## src/rtl/outer_out_downsizer_pkg.sv

```systemverilog
// Shared bus widths and half-word selection helper for the outer-out
// downsizer and its FIFO.
package outer_out_downsizer_pkg;

  localparam int OUTER_BUS_W  = 64;
  localparam int OUTER_HALF_W = 32;

  function automatic logic [OUTER_HALF_W-1:0] pick_half(
    input logic [OUTER_BUS_W-1:0] word,
    input logic                   upper
  );
    return upper ? word[OUTER_BUS_W-1:OUTER_HALF_W] : word[OUTER_HALF_W-1:0];
  endfunction

endpackage

```

## src/rtl/outer_out_downsizer_bus_fifo_reg.sv

```systemverilog
// Register-based FIFO with an isReady/canReceive handshake on both ports.
// Its full flag comes from registered occupancy only.
module bus_fifo_reg #(
  parameter int W     = 64,
  parameter int DEPTH = 4,
  localparam int AW   = $clog2(DEPTH)
) (
  input  logic         clk,
  input  logic         rst,
  input  logic [W-1:0] i,
  input  logic         i_isReady,
  output logic         i_canReceive,
  output logic [W-1:0] o,
  output logic         o_isReady,
  input  logic         o_canReceive,
  output logic         empty
);

  localparam logic [AW:0] FULL_CNT = DEPTH[AW:0];

  logic [W-1:0]  mem_q [DEPTH];
  logic [W-1:0]  mem_d [DEPTH];
  logic [AW-1:0] wr_ptr_q, wr_ptr_d;
  logic [AW-1:0] rd_ptr_q, rd_ptr_d;
  logic [AW:0]   count_q, count_d;
  logic          push, pop;

  assign i_canReceive = (count_q != FULL_CNT);
  assign o_isReady    = (count_q != '0);
  assign empty        = (count_q == '0);
  assign o            = mem_q[rd_ptr_q];
  assign push         = i_isReady && i_canReceive;
  assign pop          = o_isReady && o_canReceive;

  always_comb begin
    mem_d    = mem_q;
    wr_ptr_d = wr_ptr_q;
    rd_ptr_d = rd_ptr_q;
    count_d  = count_q;
    if (push) begin
      mem_d[wr_ptr_q] = i;
      wr_ptr_d        = wr_ptr_q + AW'(1);
    end
    if (pop) begin
      rd_ptr_d = rd_ptr_q + AW'(1);
    end
    // Simultaneous push and pop leaves occupancy unchanged.
    if (push && !pop) begin
      count_d = count_q + (AW+1)'(1);
    end else if (pop && !push) begin
      count_d = count_q - (AW+1)'(1);
    end
  end

  always_ff @(posedge clk) begin
    if (!rst) begin
      wr_ptr_q <= '0;
      rd_ptr_q <= '0;
      count_q  <= '0;
    end else begin
      wr_ptr_q <= wr_ptr_d;
      rd_ptr_q <= rd_ptr_d;
      count_q  <= count_d;
    end
  end

  always_ff @(posedge clk) begin
    mem_q <= mem_d;
  end

endmodule

```

## src/rtl/outer_out_downsizer.sv

```systemverilog
// Buffers the adapter's 64-bit stream and emits it as 32-bit half-words,
// with a wrapping transfer counter and an idle flag for drain checks.
module outer_out_downsizer
  import outer_out_downsizer_pkg::*;
#(
  parameter int DEPTH     = 4,
  parameter int LOW_FIRST = 1,
  parameter int CNT_W     = 16
) (
  input  logic                    clk,
  input  logic                    rst,
  input  logic [OUTER_BUS_W-1:0]  i,
  input  logic                    i_isReady,
  output logic                    i_canReceive,
  output logic [OUTER_HALF_W-1:0] o,
  output logic                    o_isReady,
  input  logic                    o_canReceive,
  output logic [CNT_W-1:0]        sent_count,
  output logic                    idle
);

  logic [OUTER_BUS_W-1:0] head;
  logic                   fifo_can_receive;
  logic                   fifo_valid;
  logic                   fifo_empty;
  logic                   half_q, half_d;
  logic [CNT_W-1:0]       cnt_q, cnt_d;
  logic                   xfer;
  logic                   upper;

  // The head entry is popped only when its second half is taken.
  bus_fifo_reg #(
    .W     (OUTER_BUS_W),
    .DEPTH (DEPTH)
  ) u_fifo (
    .clk          (clk),
    .rst          (rst),
    .i            (i),
    .i_isReady    (i_isReady),
    .i_canReceive (fifo_can_receive),
    .o            (head),
    .o_isReady    (fifo_valid),
    .o_canReceive (o_canReceive && half_q),
    .empty        (fifo_empty)
  );

  assign xfer  = fifo_valid && o_canReceive;
  assign upper = (LOW_FIRST == 0) ? !half_q : half_q;

  always_comb begin
    half_d = half_q;
    cnt_d  = cnt_q;
    if (xfer) begin
      half_d = !half_q;
      cnt_d  = cnt_q + CNT_W'(1);
    end
  end

  always_ff @(posedge clk) begin
    if (!rst) begin
      half_q <= 1'b0;
      cnt_q  <= '0;
    end else begin
      half_q <= half_d;
      cnt_q  <= cnt_d;
    end
  end

  // Outputs are forced to their reset values for as long as rst is held low.
  assign i_canReceive = rst && fifo_can_receive;
  assign o_isReady    = rst && fifo_valid;
  assign o            = o_isReady ? pick_half(head, upper) : '0;
  assign sent_count   = rst ? cnt_q : '0;
  assign idle         = !rst || fifo_empty;

endmodule

```

## config.mk

```make
export PLATFORM = asap7
export DESIGN_NAME = outer_out_downsizer
export DESIGN_NICKNAME = d
export VERILOG_FILES = /design/src/rtl/outer_out_downsizer_pkg.sv /design/src/rtl/outer_out_downsizer_bus_fifo_reg.sv /design/src/rtl/outer_out_downsizer.sv
export SDC_FILE = /design/constraint.sdc
export NUM_CORES = 1
export LEC_CHECK = 0
export BUFFER_PORTS_ARGS = -buffer_cell BUFx2_ASAP7_75t_R
export CORE_UTILIZATION = 60
export CORNER = BC
export CTS_CLUSTER_SIZE = 25
export DETAILED_ROUTE_END_ITERATION = 8
export PLACE_DENSITY = 0.82
export SLEW_MARGIN = 20
export SYNTH_ARGS = -nofsm -noshare
export SYNTH_HDL_FRONTEND = slang
export SYNTH_HIERARCHICAL = 1
export SYNTH_MINIMUM_KEEP_SIZE = 0
export SYNTH_SLANG_ARGS = --single-unit
```

## constraint.sdc

```tcl
# times in ps, capacitances in fF
create_clock -name clk -period 370 [get_ports clk]
set_input_delay 18.5 -clock clk [delete_from_list [all_inputs] [get_ports clk]]
set_output_delay 18.5 -clock clk [all_outputs]
set_load 5 [all_outputs]
```

==> results of run 1 <==
-- power by group --
group	switching, uW	leakage, uW	internal [uW]	total, uW
clock	403	0.00644	512	915
combinational	544	0.0863	781	1330
sequential	327	0.0432	1840	2160
total	1270	0.136	3130	4400
-- state kept, by name, summed over array words and instances, names as in the netlist --
register / count
u_fifo/mem_q: 256
cnt_q: 16
u_fifo/count_q: 3
u_fifo/rd_ptr_q: 2
u_fifo/wr_ptr_q: 2
half_q: 1
-- Yosys cell counts, drive strengths merged, types with 2 or more instances --
cell type | count | share of area, %
AND2 | 81 | 3.6
AND3 | 16 | 0.73
AO21 | 416 | 19
AOI21 | 64 | 3.8
BUF | 124 | 5.8
DFFHQN | 280 | 42
INV | 145 | 3.2
NAND2 | 70 | 3.1
NOR2 | 268 | 12
NOR3 | 2 | 0.16
OA21 | 5 | 0.26
OA211 | 69 | 4.1
OAI21 | 11 | 0.65
OR2 | 10 | 0.46
OR3 | 13 | 0.60
OR5 | 4 | 0.24
XNOR2 | 8 | 0.66
-- tightest hold or removal path: stages --
cell	delay, ps
BUFx2	10
BUFx2	12
BUFx2	12
BUFx2	15
AO21x1	16
-- layout by cell type, fill, tap and decap left out, types with 2 or more instances in the layout --
master and n:
NOR3x1 2, OA21x2 5, AO21x1 367, BUFx3 10
AND3x1 13, NAND2x1 69, OR2x2 9, OR5x1 3
AND2x2 80, BUFx4 5, BUFx2 411, AO21x2 49
INVx1 145, AND3x2 3, OAI21x1 11, NOR2x1 268
BUFx4f 5, AOI21x1 64, OR3x1 12, BUFx6f 11
BUFx8 32, DFFHQNx1 278, OA211x2 69, XNOR2x2 7
-- through the flow --
stage          instance area, um2  hold WS (ps)
5_1_grt                       229         0.133
3_5_place_dp                  201          37.9
6_report                      229          2.67
3_3_place_gp                  201          37.9
2_1_floorplan                 197          18.0
4_1_cts                       229        0.0136
-- logic make-up after synthesis --
| kind of cell | after synthesis | synth area share (%) |
|---|---|---|
| compound gates | 566 | 27.8 |
| xor+xnor | 9 | 0.742 |
| buf+inv | 269 | 9.01 |
| flops | 280 | 41.5 |
| simple gates | 465 | 21.0 |
-- how the worst max path moves through the flow --
| stage | cells past startpoint | to | slack (ps) |
|---|---|---|---|
| floorplan | 9 | cnt_q[14] | 141 |
| CTS | 8 | o[31] | 36 |
| detailed placement | 8 | o[31] | 112 |
| global route | 8 | o[14] | 18 |
| finish | 7 | o[9] | 16 |
| global placement | 8 | o[31] | 113 |
-- per-layer routing --
metal	global-route usage [%]	wire length [um]	up-vias
M1	-	-	5860
M3	26.4	2120	813
M2	28.7	1570	7688
M4	2.16	393	118
M6	0	0	0
M7	0	0	-
M5	2.69	118	0
-- what timing repair did --
item,in CTS,in global routing
hold buffers,278,3
endpoints found under the hold margin,279,5
gates resized for setup,0,0
-- final cells by class --
cell class                 count  area share (%)
timing repair buffer         421            14.0
tap                          132            1.68
clock buffer                  55            3.41
inverter                     145            2.77
sequential                   280            35.7
multi-input combinational   1040            42.5
==> impl_metrics.csv, run 1 <==
group,metric,value,unit
clocking,cts_tree,"done",
setup_path,startpoint,"u_fifo/rd_ptr_q[0]",
layout,stdcell_count,2073,
floorplanning,dieArea,404,um2
synth,yosysWarnings,33,
synth,synth_ff_type,"DFFHQNx1",
run,drv_cap,0,
placed_design,io_buffers,118,
clocking,cts.path.max_buffers,3,
sta,max_freq,2820,MHz
placed_design,dpl.hpwl,2530,um
pwr,p_leak,0.136,uW
setup_path,path_delay_family,"flip-flops",
global_route,grt_pass1_vias,13500,
setup_path,crit_fanout,66,
drt,drtIter0Drc,363,
sta,slew_viol_final,0,
setup_path,crit_path_start_kind,"register",
pwr,finalPower,4400,uW
min_path,min_from,"i[17]",
setup_path,critPathKind,"register to primary output",
sta,tns,0,ps
setup_path,cp.buffers_inverters,2,
layout,final_util,71.2,%
clocking,root_buffer,"BUFx4",
layout,final_nets,1990,
drt,drt_first_pass_iters,4,
sta,final.setup.worst_slack,15.5,ps
synth,syn-mean-instance-area,0.124,um2
floorplanning,die_width,20.1,um
setup_path,slowest_stage,"DFFHQNx3",
drt,remaining_drc_errors,0,
setup_path,timing.critical_path.cells,"BUFx6f > NAND2x1 > OA211x2 > AO21x1 > AO21x1 > AND2x2 > BUFx2",
layout,n_antenna_cell,0,
run_status,run_status,"finished, final reports clean",
sta,finalHoldViolations,0,
layout,fillCellCount,1614,
synth,synthCells,1589,
min_path,hold_depth,5,
drt,antenna_left,0,
sta,post-route-period-util,95.8,%
clocking,post-cts-setup-buffers,0,
setup_path,rr_endpoint,"u_fifo/mem_q[90]",
clocking,htree_num_levels,2,
min_path,hold_end,"u_fifo/mem_q[209]",
global_route,grt_start_max_net_pins,81,
synth,synth-seq-cells,280,
global_route,grt_use_total,12.4,%
floorplanning,rows,66,
global_route,grt_overflow,0,
clocking,clk_latency,70,ps
floorplanning,floorplan.core_area,321,um2
sta,min_period,354,ps
floorplanning,start_util,61.2,%
floorplanning,io-pin-count,119,
pwr,powerDensity,19200,nW/um2
layout,multi_input_area,97.2,um2
layout,seqCellArea,81.7,um2
sta,worstMarginPinSlew,148,ps
drt,wire_per_inst,2.02,um
placed_design,dp_cells,1737,
pwr,ir_worst_vdd,4.33,mV
setup_path,critPathMaxStageDelay,73,ps
setup_path,cp.required,352,ps
layout,drive_gt1_share,36.4,%
layout,area_delta_synth_final,16.4,%
global_route,grt_pass1_wl,6630,um
setup_path,ff2ff_path_depth,7,
setup_path,cp.arrival,336,ps
drt,vias_per_cell,6.98,
setup_path,worst_setup_path_end_kind,"primary output",
placed_design,place_congestion,0.559,
clocking,numCtsBuffers,34,
clocking,path_clk_slew,12,ps
min_path,hp-class,"input pin to register",
floorplanning,die_h,20.1,um
clocking,cts.sinks,280,
synth,yosysSeqAreaShare,41.5,%
drt,via_count,14500,
sta,slew_headroom,53.6,%
placed_design,dp_slack,112,ps
synth,syn_area,197,um2
sta,rsz0062_at_grt,"no",
sta,setup_viol,0,
synth,async_flop_share,0,%
sta,clock_skew,5.38,ps
drt,wl,4200,um
synth,synth_cell_types,33,
synth,syn-num-nets,1657,
setup_path,r2r_setup_slack,85,ps
setup_path,crit_top_cell,"AO21x1",
setup_path,r2r-start,"u_fifo/wr_ptr_q[1]",
Note: power is estimated with default switching activity, not from simulation.
==> run 2: changes to the inputs <==
--- a/config.mk
+++ b/config.mk
@@ -11,6 +11,7 @@
 export CTS_CLUSTER_SIZE = 25
 export DETAILED_ROUTE_END_ITERATION = 8
 export PLACE_DENSITY = 0.82
+export SETUP_SLACK_MARGIN = 50.0
 export SLEW_MARGIN = 20
 export SYNTH_ARGS = -nofsm -noshare
 export SYNTH_HDL_FRONTEND = slang
==> impl_metrics.csv, run 2 (synthesis results as in run 1) <==
group,metric,value,unit
sta,slew_headroom,43.4,%
drt,drt_first_pass_iters,4,
layout,final_common_cell,"BUFx2",
clocking,cts.sinks,280,
layout,n_antenna_cell,0,
floorplanning,floorplan.core_area,321,um2
setup_path,cp.buffers_inverters,3,
sta,slew_viol_final,0,
layout,final_nets,2001,
clocking,numCtsBuffers,34,
sta,clock_skew,5.14,ps
layout,drive_gt1_share,37.1,%
setup_path,timing.critical_path.cells,"BUFx3 > BUFx12f > NAND2x1 > OA211x2 > AO21x1 > AO21x1 > AND2x2 > BUFx2",
run_status,run_status,"finished, final reports clean",
sta,worstMarginPinSlew,181,ps
placed_design,dp_slack,112,ps
sta,max_freq,2930,MHz
drt,wl_m4,415,um
setup_path,cp.required,352,ps
drt,drtIter0Drc,353,
setup_path,slowest_stage,"DFFHQNx3",
clocking,cts_tree,"done",
drt,vias_per_cell,7.01,
setup_path,path_delay_family,"flip-flops",
setup_path,critPathMaxStageDelay,56,ps
layout,largest_reg_flops,256,
drt,wire_per_inst,2.04,um
setup_path,critPathKind,"register to primary output",
drt,wl,4250,um
setup_path,worst_setup_path_end_kind,"primary output",
setup_path,crit_path_start_kind,"register",
clocking,htree_num_levels,2,
layout,reg_top3,"u_fifo/mem_q: 256 flops, cnt_q: 16 flops, u_fifo/count_q: 3 flops",
clocking,cts.path.max_buffers,3,
floorplanning,dieArea,404,um2
sta,finalHoldViolations,0,
sta,min_period,341,ps
setup_path,crit_top_cell,"AO21x1",
run,drv_cap,0,
sta,post-route-period-util,92.3,%
floorplanning,die_width,20.1,um
layout,final_cell_mix,"407 x BUFx2, 366 x AO21x1, 277 x DFFHQNx1, 268 x NOR2x1, 145 x INVx1",
sta,rsz0062_at_grt,"yes",
layout,largest-register,"u_fifo/mem_q",
placed_design,dpl.hpwl,2530,um
floorplanning,die_h,20.1,um
global_route,grt_start_max_net_pins,81,
clocking,root_buffer,"BUFx4",
pwr,ir_worst_vdd,4.35,mV
placed_design,io_buffers,118,
layout,area_delta_synth_final,17.5,%
drt,remaining_drc_errors,0,
floorplanning,rows,66,
layout,fillCellCount,1587,
global_route,grt_pass1_wl,6630,um
clocking,path_clk_slew,12,ps
pwr,p_leak,0.140,uW
pwr,powerDensity,19100,nW/um2
global_route,grt_overflow,0,
drt,wl_m2,1570,um
sta,tns,0,ps
min_path,hp-class,"input pin to register",
clocking,clk_latency,70,ps
floorplanning,start_util,61.2,%
drt,via_count,14600,
global_route,grt_pass1_vias,13500,
drt,antenna_left,0,
placed_design,place_congestion,0.559,
setup_path,crit_fanout,66,
sta,setup_viol,0,
global_route,grt_use_total,12.4,%
setup_path,cp.arrival,323,ps
drt,wl_m3,2130,um
sta,final.setup.worst_slack,28.5,ps
floorplanning,io-pin-count,119,
sta,holdWs,2.62,ps
[run 2: tightest hold or removal path: stages]
cell,delay (ps)
BUFx2,10
BUFx2,12
BUFx2,12
BUFx2,15
AO21x1,15
[run 2: power by group]
part / internal (uW) / switching, uW / leakage (uW) / total, uW
Combinational: 790 / 548 / 0.0903 / 1340
Clock: 512 / 404 / 0.00644 / 916
Sequential: 1840 / 331 / 0.0433 / 2170
[run 2: metal layers]
layer | up-vias | part of all wire (%) | GRT usage [%]
M7 | - | 0 | 0
M4 | 132 | 9.8 | 2.25
M6 | 0 | 0 | 0
M1 | 5882 | - | -
M2 | 7735 | 37 | 28.7
M5 | 0 | 3.2 | 2.69
M3 | 856 | 50 | 26.5
[run 2: metrics by stage]
stage | instances | power, uW | cell area (um2) | util, %
after floorplan | 1589 | 3220 | 197 | -
after global placement | 1737 | 3320 | 201 | 62.4
after detailed placement | 1737 | 3340 | 201 | 62.4
after CTS | 2073 | 4390 | 229 | 71.3
after global routing | 2084 | 4540 | 231 | 71.9
final | 2084 | 4420 | 231 | 71.9
[run 2: worst paths after layout]
kind	startpoint	end	slack, ps	cells after the start
min reg2reg	u_fifo/mem_q[135]	u_fifo/mem_q[135]	47	2
max	u_fifo/rd_ptr_q[0]	o[9]	29	8
min	i[15]	u_fifo/mem_q[207]	3	5
max reg2reg	u_fifo/wr_ptr_q[1]	u_fifo/mem_q[90]	93	7
[run 2: final cells by class]
class	count	area [um2]	area share (%)
multi-input cells	1040	97.6	42.2
flip-flops and latches	280	81.7	35.4
repair buffers	432	33.8	14.6
clock buffers	55	7.80	3.38
inverters	145	6.34	2.74
well taps	132	3.85	1.67
[run 2: repair_timing]
| action | in CTS | in global routing |
|---|---|---|
| resized for setup | 2 | 22 |
| cloned | 0 | 1 |
| hold buffers | 278 | 3 |
| hold endpoints to repair | 279 | 5 |
| pin swaps | 0 | 4 |
| setup endpoints to repair | 32 | 32 |
| setup buffers | 3 | 7 |
==> run 3: changes to the inputs <==
--- a/config.mk
+++ b/config.mk
@@ -5,7 +5,7 @@
 export SDC_FILE = /design/constraint.sdc
 export NUM_CORES = 1
 export LEC_CHECK = 0
-export BUFFER_PORTS_ARGS = -buffer_cell BUFx2_ASAP7_75t_R
+export BUFFER_PORTS_ARGS = -buffer_cell BUFx4_ASAP7_75t_R
 export CORE_UTILIZATION = 60
 export CORNER = BC
 export CTS_CLUSTER_SIZE = 25
==> impl_metrics.csv, run 3 (synthesis results as in run 1) <==
group,metric,value,unit
run_status,run_status,"finished, final reports clean",
layout,largest-register,"u_fifo/mem_q",
clocking,cts_tree,"done",
pwr,p_seq_share,49.0,%
setup_path,cp.required,352,ps
clocking,htree_num_levels,2,
sta,worstMarginPinSlew,140,ps
setup_path,crit_path_start_kind,"register",
clocking,path_clk_slew,12,ps
floorplanning,die_h,20.1,um
clocking,root_buffer,"BUFx4",
sta,rsz0062_at_grt,"yes",
sta,setup_viol,0,
layout,final_cell_mix,"367 x AO21x1, 278 x DFFHQNx1, 269 x BUFx2, 268 x NOR2x1, 144 x INVx1",
sta,max_freq,3050,MHz
pwr,comb_power_share,30.6,%
layout,largest_reg_flops,256,
drt,antenna_left,0,
setup_path,r2r-start,"u_fifo/count_q[0]",
drt,via_count,14500,
pwr,power_frac_clock,20.4,%
run,drv_cap,0,
global_route,grt_overflow,0,
floorplanning,start_util,61.2,%
pwr,p_leak,0.144,uW
clocking,cts.sinks,280,
drt,wl,4220,um
drt,remaining_drc_errors,0,
layout,drive_gt1_share,36.5,%
drt,vias_per_cell,7.04,
floorplanning,rows,66,
clocking,clk_latency,70,ps
clocking,cts.path.max_buffers,3,
placed_design,place_congestion,0.558,
pwr,swShare,29.3,%
global_route,grt_pass1_wl,6600,um
global_route,grt_use_total,12.3,%
setup_path,rr_endpoint,"u_fifo/mem_q[101]",
sta,clock_skew,5.05,ps
layout,n_antenna_cell,0,
placed_design,io_buffers,118,
min_path,hold_end,"u_fifo/mem_q[3]",
min_path,hp-class,"input pin to register",
pwr,finalPower,4430,uW
placed_design,dpl.hpwl,2550,um
sta,tns,0,ps
global_route,grt_start_max_net_pins,81,
min_path,hold_depth,5,
sta,slew_headroom,56.1,%
setup_path,critPathKind,"register to primary output",
floorplanning,dieArea,404,um2
drt,drt_first_pass_iters,4,
min_path,min_from,"i[3]",
layout,fillCellCount,1583,
layout,final_nets,1982,
layout,final_common_cell,"AO21x1",
pwr,p_sw,1300,uW
setup_path,cp.arrival,309,ps
drt,drtIter0Drc,301,
layout,reg_top3,"u_fifo/mem_q: 256 flops, cnt_q: 16 flops, u_fifo/count_q: 3 flops",
layout,area_delta_synth_final,18.7,%
setup_path,r2r_setup_slack,109,ps
setup_path,crit_fanout,69,
global_route,grt_pass1_vias,13700,
floorplanning,io-pin-count,119,
drt,wire_per_inst,2.04,um
sta,final.setup.worst_slack,42.3,ps
sta,finalHoldViolations,0,
sta,slew_viol_final,0,
sta,post-route-period-util,88.6,%
placed_design,dp_slack,109,ps
pwr,ir_worst_vdd,4.73,mV
pwr,p_int,3130,uW
floorplanning,floorplan.core_area,321,um2
setup_path,ff2ff_path_depth,6,
pwr,powerDensity,19000,nW/um2
setup_path,worst_setup_path_end_kind,"primary output",
clocking,numCtsBuffers,34,
sta,min_period,328,ps
floorplanning,die_width,20.1,um
-- run 3: cell types whose count changed in the layout (fill, tap and decap cells not counted), sizes merged --
cell  delta
BUF     -21
INV      +2
-- run 3: cell type report --
cell class / instances / area [um2] / share of cell area, %
inverters: 145 / 6.36 / 2.72
flip-flops and latches: 280 / 81.7 / 35.0
repair buffers: 413 / 36.2 / 15.5
well taps: 132 / 3.85 / 1.65
multi-input cells: 1040 / 97.6 / 41.8
clock buffers: 53 / 7.51 / 3.22
clock inverters: 2 / 0.175 / 0.0750
-- run 3: critical path, stage by stage (launching register included) --
cell	delay [ps]
DFFHQNx3	67
BUFx12f	26
OA211x2	36
AO21x1	16
AND2x2	14
AO21x1	15
AND2x2	14
BUFx4	22
-- run 3: through the flow --
| step | utilization (%) | hold slack [ps] | cell area [um2] | instances |
|---|---|---|---|---|
| 5_1_grt | 72.6 | 3.15 | 233 | 2065 |
| 4_1_cts | 71.9 | 4.79 | 231 | 2057 |
| 3_3_place_gp | 63.5 | 41.7 | 204 | 1739 |
| 2_1_floorplan | - | 18.0 | 197 | 1589 |
| 3_5_place_dp | 63.5 | 41.8 | 204 | 1739 |
| 6_report | 72.6 | 6.40 | 233 | 2065 |
-- run 3: power groups by stage --
stage / registers, uW / clock network (uW) / logic [uW]
final: 2170 / 902 / 1350
after global routing: 2190 / 936 / 1410
after CTS: 2160 / 900 / 1330
after detailed placement: 2190 / 0 / 1170
after global placement: 2190 / 0 / 1160
after floorplan: 2160 / 0 / 1050
-- run 3: what timing repair did --
| item | CTS | global route |
|---|---|---|
| setup buffers | 2 | 4 |
| resized for setup | 5 | 19 |
| gates cloned | 0 | 4 |
| endpoints found under the setup margin | 30 | 29 |
| hold buffers | 261 | 0 |
| hold endpoints to repair | 280 | 0 |
| pin swaps | 0 | 1 |
-- run 3: worst max-delay path by stage --
stage | depth (start not counted) | slack [ps] | start | to
2_1_floorplan | 9 | 141 | u_fifo/count_q[2] | cnt_q[14]
3_3_place_gp | 8 | 111 | u_fifo/rd_ptr_q[0] | o[26]
4_1_cts | 8 | 56 | u_fifo/rd_ptr_q[0] | o[28]
5_1_grt | 7 | 34 | u_fifo/rd_ptr_q[0] | o[28]
3_5_place_dp | 8 | 109 | u_fifo/rd_ptr_q[0] | o[28]
6_report | 7 | 42 | u_fifo/rd_ptr_q[0] | o[28]
-- run 3: layer usage --
metal,share of wire [%],GRT usage [%],wire [um]
M2,38,28.2,1590
M3,51,26.3,2140
M4,9.1,2.42,386
M5,2.6,2.33,109
M6,0,0,0
M7,0,0,0
